File: src/rtl/fifo_drain_pkg.sv
// Shared types and sizes for the FIFO read-side drain stage.
package fifo_drain_pkg;

    localparam int unsigned DATA_WIDTH_DEF = 16;
    localparam int unsigned BUF_DEPTH      = 2;
    localparam int unsigned CNT_W          = $clog2(BUF_DEPTH + 1);
    localparam int unsigned LVL_W          = CNT_W + 1;

    typedef enum logic [1:0] {
        IDLE  = 2'd0,
        RUN   = 2'd1,
        FLUSH = 2'd2
    } drain_state_e;

endpackage

File: src/rtl/skid_buf2.sv
// Two-entry skid buffer: pop-then-push ordering, synchronous clear, head always at r_head.
module skid_buf2
    import fifo_drain_pkg::*;
#(
    parameter int unsigned DATA_WIDTH = DATA_WIDTH_DEF
) (
    input  logic                  clk,
    input  logic                  rst,
    input  logic                  i_clear,
    input  logic                  i_push,
    input  logic                  i_pop,
    input  logic [DATA_WIDTH-1:0] i_data,
    output logic [DATA_WIDTH-1:0] o_head,
    output logic [CNT_W-1:0]      o_count
);

    logic [DATA_WIDTH-1:0] r_head;
    logic [DATA_WIDTH-1:0] r_tail;
    logic [CNT_W-1:0]      r_count;

    // The push slot is chosen after the pop has shifted the tail forward.
    always_ff @(posedge clk) begin
        if (rst || i_clear) begin
            r_head  <= '0;
            r_tail  <= '0;
            r_count <= '0;
        end else if (i_pop && i_push) begin
            if (r_count == CNT_W'(BUF_DEPTH)) begin
                r_head <= r_tail;
                r_tail <= i_data;
            end else begin
                r_head <= i_data;
            end
        end else if (i_pop) begin
            r_head  <= r_tail;
            r_count <= r_count - CNT_W'(1);
        end else if (i_push) begin
            if (r_count == '0) begin
                r_head <= i_data;
            end else begin
                r_tail <= i_data;
            end
            r_count <= r_count + CNT_W'(1);
        end
    end

    always_ff @(posedge clk) begin
        if (!rst && !i_clear) begin
            assert (!(i_push && !i_pop && (r_count == CNT_W'(BUF_DEPTH))))
                else $error("skid_buf2: push into a full buffer");
        end
    end

    assign o_head  = r_head;
    assign o_count = r_count;

endmodule

File: src/rtl/fifo_stream_drain.sv
// Read-side consumer of the sync FIFO: issues rd_en, absorbs the 1-cycle read latency
// in a 2-entry skid buffer and presents a valid/ready stream with flush and status.
module fifo_stream_drain
    import fifo_drain_pkg::*;
#(
    parameter int unsigned DATA_WIDTH = DATA_WIDTH_DEF,
    parameter int unsigned CNT_WIDTH  = 16
) (
    input  logic                  clk,
    input  logic                  rst,
    input  logic                  fifo_empty,
    input  logic                  fifo_underflow,
    input  logic [DATA_WIDTH-1:0] fifo_dout,
    output logic                  fifo_rd_en,
    output logic                  m_valid,
    input  logic                  m_ready,
    output logic [DATA_WIDTH-1:0] m_data,
    input  logic                  flush,
    output logic [CNT_WIDTH-1:0]  drained_cnt,
    output logic                  err_underflow
);

    drain_state_e          r_state;
    logic                  r_inflight;
    logic                  r_err;
    logic [CNT_WIDTH-1:0]  r_drained;

    logic [CNT_W-1:0]      w_count;
    logic [DATA_WIDTH-1:0] w_head;
    logic [LVL_W-1:0]      w_level;
    logic                  w_pop;
    logic                  w_push;
    logic                  w_clear;
    logic                  w_rd_en;

    assign m_valid = (w_count != '0);
    assign m_data  = w_head;
    assign w_pop   = m_valid && m_ready;
    assign w_clear = flush || (r_state == FLUSH);
    assign w_push  = r_inflight && !w_clear;

    // Occupancy after this cycle, counting the word already requested from the FIFO.
    assign w_level = LVL_W'(w_count) + LVL_W'(r_inflight) - LVL_W'(w_pop);

    assign w_rd_en = !rst && (r_state != FLUSH) && !flush && !fifo_empty
                     && (w_level < LVL_W'(BUF_DEPTH));
    assign fifo_rd_en = w_rd_en;

    skid_buf2 #(
        .DATA_WIDTH(DATA_WIDTH)
    ) u_buf (
        .clk     (clk),
        .rst     (rst),
        .i_clear (w_clear),
        .i_push  (w_push),
        .i_pop   (w_pop),
        .i_data  (fifo_dout),
        .o_head  (w_head),
        .o_count (w_count)
    );

    always_ff @(posedge clk) begin
        if (rst) begin
            r_state    <= IDLE;
            r_inflight <= 1'b0;
            r_drained  <= '0;
            r_err      <= 1'b0;
        end else begin
            r_inflight <= w_rd_en;
            if (w_pop) begin
                r_drained <= r_drained + CNT_WIDTH'(1);
            end
            if (fifo_underflow && r_inflight) begin
                r_err <= 1'b1;
            end
            if (flush) begin
                r_state <= FLUSH;
            end else begin
                case (r_state)
                    IDLE:    if (w_rd_en) r_state <= RUN;
                    RUN:     if ((w_level == '0) && !w_rd_en && fifo_empty) r_state <= IDLE;
                    FLUSH:   r_state <= IDLE;
                    default: r_state <= IDLE;
                endcase
            end
        end
    end

    assign drained_cnt   = r_drained;
    assign err_underflow = r_err;

endmodule

File: config.mk
export PLATFORM = asap7
export DESIGN_NAME = fifo_stream_drain
export DESIGN_NICKNAME = d
export VERILOG_FILES = /design/src/rtl/fifo_drain_pkg.sv /design/src/rtl/skid_buf2.sv /design/src/rtl/fifo_stream_drain.sv
export SDC_FILE = /design/constraint.sdc
export NUM_CORES = 1
export LEC_CHECK = 0
export ABC_AREA = 1
export BUFFER_PORTS_ARGS = -buffer_cell BUFx2_ASAP7_75t_R
export CORE_MARGIN = 3
export CORE_UTILIZATION = 50
export CORNER = TC
export DETAILED_ROUTE_END_ITERATION = 6
export GPL_ROUTABILITY_DRIVEN = 0
export PLACE_DENSITY = 0.71
export SYNTH_ARGS = -nofsm -noshare
export SYNTH_HDL_FRONTEND = slang
export SYNTH_SLANG_ARGS = --single-unit
File: constraint.sdc
# times in ps, capacitances in fF
create_clock -name clk -period 290 [get_ports clk]
set_input_delay 14.5 -clock clk [delete_from_list [all_inputs] [get_ports clk]]
set_output_delay 14.5 -clock clk [all_outputs]
set_load 5 [all_outputs]
==> impl_metrics.env, run 1 <==
export IMPL_status="completed"
export IMPL_grt_use_total_pct=4.37
export IMPL_synth_cell_type_count=26
export IMPL_hold_ws_ps=4.01
export IMPL_io_buffers=56
export IMPL_cp_slowest_stage_delay_ps=67
export IMPL_dp_cells=424
export IMPL_synthesis_area_um2=39.2
export IMPL_critical_path_slowest_cell="DFFHQNx1"
export IMPL_antenna_cells=0
export IMPL_cp_required_ps=276
export IMPL_h_tree_depth=2
export IMPL_path_max_fanout=3
export IMPL_initial_core_util_pct=53.2
export IMPL_cts_max_path_buffers=2
export IMPL_first_iter_violations=28
export IMPL_path_clk_slew_ps=52
export IMPL_power_leakage_nw=47.5
export IMPL_slew_headroom_pct=66.4
export IMPL_startpoint_type="register"
export IMPL_final_layout_size_suffix_gt1_share_pct=44.2
export IMPL_post_dp_cell_area_um2=44.8
export IMPL_fillCellCount=393
export IMPL_synth_fa_ha_area_share_pct=0
export IMPL_synth_comb_area_leader="simple AND/OR/NAND/NOR gates"
export IMPL_synth_compound_area_share_pct=24.3
export IMPL_die_y_um=14.9
export IMPL_routed_via_density=5.91
export IMPL_critPathArrivalTime_ps=261
export IMPL_die_w_um=14.9
export IMPL_cts_root_buf="BUFx2"
export IMPL_hpwl_um=611
export IMPL_coreArea_um2=73.7
export IMPL_min_period_ps=276
export IMPL_slew_viol_final=0
export IMPL_fin_ws_ps=14.5
export IMPL_endpoint_kind="output port"
export IMPL_fin_crit_sh_pct=95.0
export IMPL_synth_xor_area_share_pct=0.409
export IMPL_clock_skew_final_ps=5.78
export IMPL_cts_inserted_buffers=5
export IMPL_cellPowerDensity_nw_per_um2=8390
export IMPL_antenna_left=0
export IMPL_finalPower_uw=416
export IMPL_area_growth_pct=26.5
export IMPL_ys_seq_area_share_pct=40.1
export IMPL_top_level_ports=57
export IMPL_synth_simple_area_share_pct=26.1
export IMPL_fmax_mhz=3630
export IMPL_cts_tree="built"
export IMPL_num_vias=2825
export IMPL_stdcell_area_um2=49.6
export IMPL_syn_nets=334
export IMPL_timing_max_cap_violations=0
export IMPL_drc=0
export IMPL_dp_slack_ps=28.2
export IMPL_layout_cells_non_filler=478
export IMPL_yosysTopAreaCell="DFFHQNx1"
export IMPL_grt_max_degree=31
export IMPL_hold_class="in2reg"
export IMPL_ys_ff_latch=54
export IMPL_synth_top_area_share_pct=40.1
export IMPL_grt_pass1_vias=2663
export IMPL_cp_common_cell="NAND2x1"
export IMPL_rsz0062_at_grt="no"
export IMPL_finalSetupTns_ps=0
export IMPL_grt_pass1_wl_um=1280
export IMPL_dieArea_um2=221
export IMPL_drtPass1Iterations=5
export IMPL_num_rows=31
export IMPL_irDropWorstVdd_uv=4810
export IMPL_hold_viol_final=0
export IMPL_nNetsFinal=438
export IMPL_path_cells="INVx2 -> NOR2x1 -> NAND2x1 -> OAI21x1 -> NAND2x1 -> AND2x2 -> BUFx3"
export IMPL_overflow=0
export IMPL_synth_avg_cell_area_um2=0.126
export IMPL_yosys_top_cells_area="DFFHQNx1 40%, NAND2x1 10%, OA21x2 6.5%"
export IMPL_utilization_pct=67.3
export IMPL_clock_latency_ps=59
export IMPL_setup_viol=0
export IMPL_criticalPathCategory="reg2out"
export IMPL_wl_per_cell_um=1.70
export IMPL_synth_warnings=1
export IMPL_synthCells=312
export IMPL_finalWirelength_um=814
export IMPL_cts_sinks=54
export IMPL_worstMarginPinSlew_ps=107
## worst max-delay path: cells and delay by family, from the launching register on
kind                   cells  cell delay (ps)
AOI/OAI and AO/OA          1               19
DFF                        1               67
buffers and inverters      2               37
and+or+nand+nor            4               77
## where the power goes
group | leakage, nW | total (mW) | internal (mW) | switching [mW]
Combinational | 33.9 | 0.0375 | 0.0190 | 0.0184
Sequential | 11.8 | 0.220 | 0.220 | 0.000638
Clock | 1.77 | 0.158 | 0.0860 | 0.0722
## routing by layer
layer  share of wire (%)  global-route usage [%]  up-vias  routed length [um]
M1                     -                       -     1209                   -
M6                     0                       0        0                   0
M7                     0                       0        -                   0
M2                    37                    8.79     1460                 303
M5                   4.8                    1.53        0                  39
M4                    14                    3.11       28                 111
M3                    44                    8.02      128                 360
## cells in the mapped netlist
master / n
AND2x2: 9
AND3x1: 13
AND4x1: 1
AO21x1: 22
AOI211x1: 3
AOI21x1: 17
BUFx2: 7
BUFx3: 5
BUFx4f: 1
BUFx6f: 1
DFFHQNx1: 54
INVx1: 47
INVx2: 2
INVx3: 1
INVx4: 1
NAND2x1: 45
NAND2x2: 3
NAND3x1: 7
NAND3x2: 1
NOR2x1: 19
NOR2x2: 4
NOR3x1: 1
OA211x2: 17
OA21x2: 25
OAI21x1: 5
XOR2x2: 1
## cells in the final DEF (no fill, tap or decap)
cell	count
BUFx3	12
OAI21x1	5
OA211x2	17
BUFx6f	1
NAND3x1	7
AND2x2	9
XOR2x2	1
AO21x1	22
NOR3x1	1
BUFx24	2
INVx1	46
AND3x1	13
BUFx10	1
NAND2x1	44
DFFHQNx1	54
INVx4	1
INVx2	3
AOI21x1	17
OA21x2	25
NOR2x2	4
AOI211x1	3
INVx3	1
NAND3x2	1
NOR2x1	19
NAND2x2	4
BUFx2	102
AND4x1	1
## area by class of cell
class | instances | area (um2) | area share (%)
multi-input combinational | 193 | 20.0 | 40.3
sequential | 54 | 15.7 | 31.7
timing repair buffer | 111 | 8.47 | 17.1
inverter | 51 | 2.35 | 4.73
tap | 62 | 1.81 | 3.64
clock buffer | 7 | 1.24 | 2.50
## final timing paths
| path | start | to | slack [ps] | cells after the start |
|---|---|---|---|---|
| worst max-delay path | u_buf.o_count[0] | fifo_rd_en | 14 | 7 |
| worst min-delay path | fifo_dout[3] | u_buf.o_head[3] | 4 | 5 |
| worst max register to register | u_buf.o_count[0] | drained_cnt[15] | 20 | 9 |
| worst min register to register | drained_cnt[10] | drained_cnt[10] | 63 | 2 |
## kinds of logic (layout without fill, tap and decap cells)
group,after synthesis,in the layout
buffers and inverters,65,169
AOI/OAI and AO/OA,89,89
xor gates and xnor gates,1,1
and+or+nand+nor,103,103
DFF,54,54
## repair_timing
item	in CTS	in global routing
pin swaps	2	2
setup buffers	5	0
hold buffers	42	0
endpoints found under the setup margin	1	1
endpoints found under the hold margin	40	0
gates resized for setup	0	3
## state kept, by name, indices dropped and copies added (netlist names)
signal         cells
u_buf.o_count      2
r_state            2
drained_cnt       16
r_inflight         1
err_underflow      1
u_buf.r_tail      16
u_buf.o_head      16
Power figures use the tool's default switching activity.
==> run 2: changes to the inputs <==
- PLACE_DENSITY: 0.71 -> 0.7
- SYNTH_HIERARCHICAL: default -> 1
- SYNTH_MINIMUM_KEEP_SIZE: default -> 0
==> run 2 against run 1 <==
Effect of this change: sequential power hardly changed; final cell count up 8.2%; worst hold slack gained 0.84 ps; routed wire length increased by 11%; critical path depth unchanged; sequential share of layout area down 2.8 points; setup slack got worse by 11 ps; count of clock-buffer cells in the layout unchanged; global-route usage grew 0.31 points; highest routed layer unchanged.
==> impl_metrics.env, run 2 <==
export IMPL_wl_per_cell_um=1.75
export IMPL_initial_core_util_pct=53.1
export IMPL_p_sw_share_pct=24.5
export IMPL_num_vias=3083
export IMPL_area_growth_pct=23.2
export IMPL_grt_m4_usage_pct=2.34
export IMPL_cpLargestDelayFamily="flip-flops"
export IMPL_synth_warnings=33
export IMPL_synth_fa_ha_area_share_pct=0
export IMPL_grt_pass1_vias=3028
export IMPL_synthesis_area_um2=44.2
export IMPL_yosys_top_cells_area="DFFHQNx1 36%, AOI21x1 14%, OAI21x1 10%"
export IMPL_use_m2_pct=9.70
export IMPL_nNetsFinal=472
export IMPL_hpwl_um=704
export IMPL_p_sw_uw=95.5
export IMPL_min_period_ps=287
export IMPL_layout_commonest_cell="BUFx2"
export IMPL_post_dp_cell_area_um2=50.4
export IMPL_path_buf_inv=3
export IMPL_top_usage_layer="M2"
export IMPL_final_layout_size_suffix_gt1_share_pct=37.7
export IMPL_synth_cell_type_count=29
export IMPL_cts_root_buf="BUFx2"
export IMPL_p_int_uw=295
export IMPL_cts_sinks=54
export IMPL_coreArea_um2=83.2
export IMPL_finalWirelength_um=904
export IMPL_antenna_cells=0
export IMPL_dp_slack_ps=24.2
export IMPL_finalPower_uw=390
export IMPL_antenna_left=0
export IMPL_yosys_top_cells_count="57 x INVx1, 54 x AOI21x1, 54 x DFFHQNx1"
export IMPL_synth_xor_area_share_pct=1.09
export IMPL_die_y_um=15.4
export IMPL_dieArea_um2=237
export IMPL_path_max_fanout=3
export IMPL_hold_viol_final=0
export IMPL_synth_most_common_cell="INVx1"
export IMPL_ys_ff_latch=54
export IMPL_ys_seq_area_share_pct=35.6
export IMPL_cts_max_path_buffers=2
export IMPL_slew_viol_final=0
export IMPL_cts_inserted_buffers=5
export IMPL_irDropWorstVdd_uv=2250
export IMPL_worstMarginPinSlew_ps=108
export IMPL_fmax_mhz=3490
export IMPL_overflow=0
export IMPL_utilization_pct=65.4
export IMPL_fin_crit_sh_pct=98.8
export IMPL_grt_max_degree=17
export IMPL_fin_ws_ps=3.45
export IMPL_num_rows=33
export IMPL_synthCells=341
export IMPL_critPathArrivalTime_ps=272
export IMPL_rsz0062_at_grt="yes"
export IMPL_synthFlopType="DFFHQNx1"
export IMPL_startpoint_type="register"
export IMPL_layout_cells_non_filler=517
export IMPL_clock_skew_final_ps=6.06
export IMPL_final_cell_mix="101 x BUFx2, 56 x INVx1, 54 x AOI21x1, 54 x DFFHQNx1, 39 x OAI21x1"
export IMPL_synth_avg_cell_area_um2=0.130
export IMPL_clock_latency_ps=60
export IMPL_clockPowerShare_pct=32.8
export IMPL_routed_via_density=5.96
export IMPL_first_iter_violations=40
export IMPL_top_level_ports=57
export IMPL_cts_tree="built"
export IMPL_timing_max_cap_violations=0
export IMPL_yosysTopAreaCell="DFFHQNx1"
export IMPL_critical_path_slowest_cell="DFFHQNx1"
export IMPL_drtPass1Iterations=4
export IMPL_status="completed"
export IMPL_async_flop_share_pct=0
export IMPL_die_w_um=15.4
export IMPL_grt_use_total_pct=4.68
export IMPL_cp_slowest_stage_delay_ps=74
export IMPL_slew_headroom_pct=66.3
export IMPL_syn_nets=363
export IMPL_criticalPathCategory="reg2out"
export IMPL_synth_simple_area_share_pct=23.4
export IMPL_h_tree_depth=2
export IMPL_synth_top_area_share_pct=35.6
export IMPL_grt_pass1_wl_um=1480
export IMPL_synth_compound_area_share_pct=28.7
export IMPL_endpoint_kind="output port"
export IMPL_fillCellCount=467
export IMPL_dp_cells=467
export IMPL_power_leakage_nw=50.3
export IMPL_io_buffers=56
export IMPL_path_clk_slew_ps=50
export IMPL_p_seq_share_pct=56.6
export IMPL_synth_comb_area_leader="compound AO/OA/AOI/OAI gates"
export IMPL_setup_viol=0
export IMPL_grt_m3_usage_pct=9.21
export IMPL_path_cells="INVx5 -> OAI21x1 -> XOR2x2 -> NAND2x1 -> NAND3x1 -> INVx1 -> BUFx3"
export IMPL_hold_class="in2reg"
export IMPL_cp_required_ps=276
export IMPL_cellPowerDensity_nw_per_um2=7160
export IMPL_p_comb_share_pct=10.7
export IMPL_drc=0
export IMPL_stdcell_area_um2=54.5
==> run 2: power by group through the flow <==
stage / combinational, mW / sequential [mW] / clock, mW
global placement: 0.0323 / 0.231 / 0
detailed placement: 0.0325 / 0.231 / 0
global route: 0.0439 / 0.221 / 0.135
CTS: 0.0418 / 0.221 / 0.130
finish: 0.0416 / 0.221 / 0.128
floorplan: 0.0206 / 0.231 / 0
==> run 2: path summary, 6_finish.rpt <==
check / from / end / slack (ps) / cells after the start
max reg2reg: u_buf/o_count[0] / drained_cnt[15] / 19 / 8
min: fifo_dout[9] / u_buf/o_head[9] / 5 / 5
max: u_buf/o_count[0] / fifo_rd_en / 3 / 7
min reg2reg: drained_cnt[13] / drained_cnt[13] / 52 / 1
==> run 2: metrics by stage <==
| step | setup TNS (ps) | hold slack (ps) |
|---|---|---|
| after floorplan | -252 | 23.2 |
| after global placement | 0 | 44.5 |
| after detailed placement | 0 | 45.1 |
| after CTS | 0 | 2.03 |
| after global routing | -10.7 | 2.06 |
| final | 0 | 4.85 |
==> run 2: kinds of logic (layout without fill, tap and decap cells) <==
| kind of cell | Yosys count | after routing |
|---|---|---|
| XOR/XNOR | 3 | 3 |
| AO/OA/AOI/OAI | 110 | 110 |
| flip-flops | 54 | 54 |
| AND/OR/NAND/NOR | 90 | 90 |
| buffers and inverters | 84 | 194 |
==> run 2: timing repair <==
item | 4_1_cts | 5_1_grt
endpoints found under the setup margin | 1 | 1
gates resized for setup | 1 | 1
hold endpoints to repair | 42 | 0
setup buffers | 3 | 0
hold buffers | 40 | 0
pin swaps | 2 | 0
==> run 2: worst register-to-register path: stages, from the launching register on <==
cell	delay, ps
DFFHQNx1	75
INVx5	13
OAI21x1	20
BUFx3	26
NOR2x2	24
NAND3x2	35
NOR3x1	29
AND2x2	30
NOR2x2	10
==> run 2: layout make-up <==
cell class / instances / area (um2) / share of cell area (%)
inverters: 70 / 3.46 / 6.35
repair buffers: 116 / 8.88 / 16.3
flip-flops and latches: 54 / 15.7 / 28.9
clock inverters: 1 / 0.0729 / 0.134
well taps: 66 / 1.92 / 3.53
multi-input cells: 203 / 23.5 / 43.2
clock buffers: 7 / 0.875 / 1.61
==> run 2: metal layers <==
| metal | wire, um | vias to the layer above |
|---|---|---|
| M7 | 0 | - |
| M6 | 0 | 0 |
| M5 | 42 | 0 |
| M4 | 96 | 44 |
| M3 | 436 | 128 |
| M2 | 329 | 1610 |
| M1 | - | 1301 |
==> run 3: changes to the inputs <==
- CORE_ASPECT_RATIO: default -> 1.5
==> run 3 against run 2 <==
Effect of this change: clock skew fell by 1.9 ps; combinational power fell by 2%; sequential power barely moved; via count fell by 2.6%; core utilization fell by 0.80 points; total power fell by 4.2%; final cell count rose by 2.1%; final area barely moved; sequential share of layout area barely moved; worst hold slack got worse by 1.8 ps.
==> impl_metrics.env, run 3 (synthesis results as in run 2) <==
export IMPL_min_period_ps=281
export IMPL_path_max_fanout=3
export IMPL_grt_max_degree=17
export IMPL_hold_path_end="drained_cnt[8]"
export IMPL_drtPass1Iterations=3
export IMPL_cp_slowest_stage_delay_ps=70
export IMPL_dp_cells=480
export IMPL_path_cells="INVx5 -> OAI21x1 -> XOR2x2 -> NAND2x1 -> NAND3x1 -> INVx1 -> BUFx3"
export IMPL_num_rows=41
export IMPL_grt_pass1_wl_um=1430
export IMPL_timing_max_cap_violations=0
export IMPL_rsz0062_at_grt="yes"
export IMPL_top_level_ports=57
export IMPL_initial_core_util_pct=52.4
export IMPL_hpwl_um=710
export IMPL_post_dp_cell_area_um2=50.7
export IMPL_irDropWorstVdd_uv=2730
export IMPL_clock_skew_final_ps=4.12
export IMPL_critPathArrivalTime_ps=266
export IMPL_coreArea_um2=84.3
export IMPL_final_cell_mix="92 x BUFx2, 56 x INVx1, 54 x AOI21x1, 54 x DFFHQNx1, 39 x OAI21x1"
export IMPL_die_y_um=17.5
export IMPL_p_int_uw=279
export IMPL_power_leakage_nw=49.8
export IMPL_r2r_start="u_buf/o_count[0]"
export IMPL_worst_hold_path_num_cells=3
export IMPL_m4WireLength_um=90
export IMPL_cp_required_ps=276
export IMPL_p_seq_share_pct=59.2
export IMPL_fmax_mhz=3560
export IMPL_m2_length_um=303
export IMPL_clock_latency_ps=60
export IMPL_hold_viol_final=0
export IMPL_io_buffers=56
export IMPL_r2r_end="u_buf/r_tail[11]"
export IMPL_layout_cells_non_filler=528
export IMPL_dieArea_um2=240
export IMPL_stdcell_area_um2=54.5
export IMPL_critical_path_slowest_cell="DFFHQNx1"
export IMPL_nNetsFinal=467
export IMPL_fin_crit_sh_pct=96.8
export IMPL_setup_viol=0
export IMPL_antenna_left=0
export IMPL_path_clk_slew_ps=30
export IMPL_cts_tree="built"
export IMPL_cellPowerDensity_nw_per_um2=6860
export IMPL_p_sw_uw=95.3
export IMPL_fillCellCount=472
export IMPL_first_iter_violations=41
export IMPL_cts_sinks=54
export IMPL_finalPower_uw=374
export IMPL_cts_max_path_buffers=2
export IMPL_drc=0
export IMPL_worst_r2r_setup_slack_ps=20
export IMPL_final_layout_size_suffix_gt1_share_pct=37.0
export IMPL_cts_root_buf="BUFx4"
export IMPL_r2r_cells=8
export IMPL_endpoint_kind="output port"
export IMPL_worstMarginPinSlew_ps=106
export IMPL_hold_class="in2reg"
export IMPL_h_tree_depth=2
export IMPL_layout_commonest_cell="BUFx2"
export IMPL_clockPowerShare_pct=30.0
export IMPL_wl_per_cell_um=1.66
export IMPL_area_growth_pct=23.3
export IMPL_routed_via_density=5.69
export IMPL_p_sw_share_pct=25.5
export IMPL_grt_use_total_pct=4.62
export IMPL_cts_inserted_buffers=5
export IMPL_p_comb_share_pct=10.9
export IMPL_die_w_um=13.7
export IMPL_wl_m3_um=444
export IMPL_num_vias=3004
export IMPL_slew_viol_final=0
export IMPL_hold_ws_ps=3.09
export IMPL_overflow=0
export IMPL_hold_path_startpoint="rst"
export IMPL_criticalPathCategory="reg2out"
export IMPL_slew_headroom_pct=66.9
export IMPL_finalWirelength_um=878
export IMPL_antenna_cells=0
export IMPL_grt_pass1_vias=3046
export IMPL_status="completed"
export IMPL_startpoint_type="register"
==> run 3: changes by cell type in the layout (fill, tap and decap cells not counted) <==
cell    previous run  this run
BUFx2            101        92
BUFx4              0         5
BUFx3             19        15
BUFx6f             2         4
BUFx24             1         0
BUFx4f             0         1
INVx3              2         3
==> run 3: routing by layer <==
layer	vias up	track usage, %	part of all wire [%]
M1	1291	-	-
M2	1580	8.49	35
M3	100	9.86	51
M4	33	2.49	10
M5	0	1.57	4.4
M6	0	0	0
M7	-	0	0
==> run 3: final cells by class <==
cell class,count,area (um2),share of cell area [%]
flip-flops and latches,54,15.7,28.9
well taps,82,2.39,4.39
clock buffers,6,0.627,1.15
clock inverters,2,0.146,0.268
multi-input cells,203,23.5,43.1
repair buffers,111,8.60,15.8
inverters,70,3.46,6.34
==> run 3: stage by stage <==
stage	setup WS [ps]	utilization [%]	TNS, ps
after floorplan	-16.7	-	-252
after global placement	28.2	60.2	0
after detailed placement	25.6	60.2	0
after CTS	0.229	64.6	0
after global routing	-1.60	64.6	-1.60
final	9.20	64.6	0
==> run 3: how the worst max path moves through the flow <==
stage                      from          endpoint  slack, ps
2_1_floorplan  u_buf/o_count[1]  u_buf/r_tail[10]        -17
3_3_place_gp   u_buf/o_count[0]  u_buf/o_head[13]         28
3_5_place_dp         r_state[0]   u_buf/o_head[9]         26
4_1_cts        u_buf/o_count[0]        fifo_rd_en        0.2
5_1_grt        u_buf/o_count[0]        fifo_rd_en         -2
6_report       u_buf/o_count[0]        fifo_rd_en          9
==> run 3: what timing repair did <==
item                                    CTS  global route
endpoints found under the setup margin    1             1
hold buffers                             37             0
pin swaps                                 1             3
resized for setup                         1             1
cloned                                    0             0
hold endpoints to repair                 39             0
setup buffers                             4             0
==> run 3: critical path: cells and delay by family, from the launching register on <==
family	cells	cell delay, ps
AO/OA/AOI/OAI	1	15
XOR/XNOR	1	40
buffers and inverters	3	53
flip-flops	1	70
AND/OR/NAND/NOR	2	27
==> run 3: power by group through the flow <==
stage / Combinational, mW / Sequential, mW / Clock, mW
floorplan: 0.0206 / 0.231 / 0
global placement: 0.0322 / 0.231 / 0
detailed placement: 0.0323 / 0.231 / 0
CTS: 0.0409 / 0.221 / 0.115
global route: 0.0426 / 0.221 / 0.121
finish: 0.0406 / 0.221 / 0.112
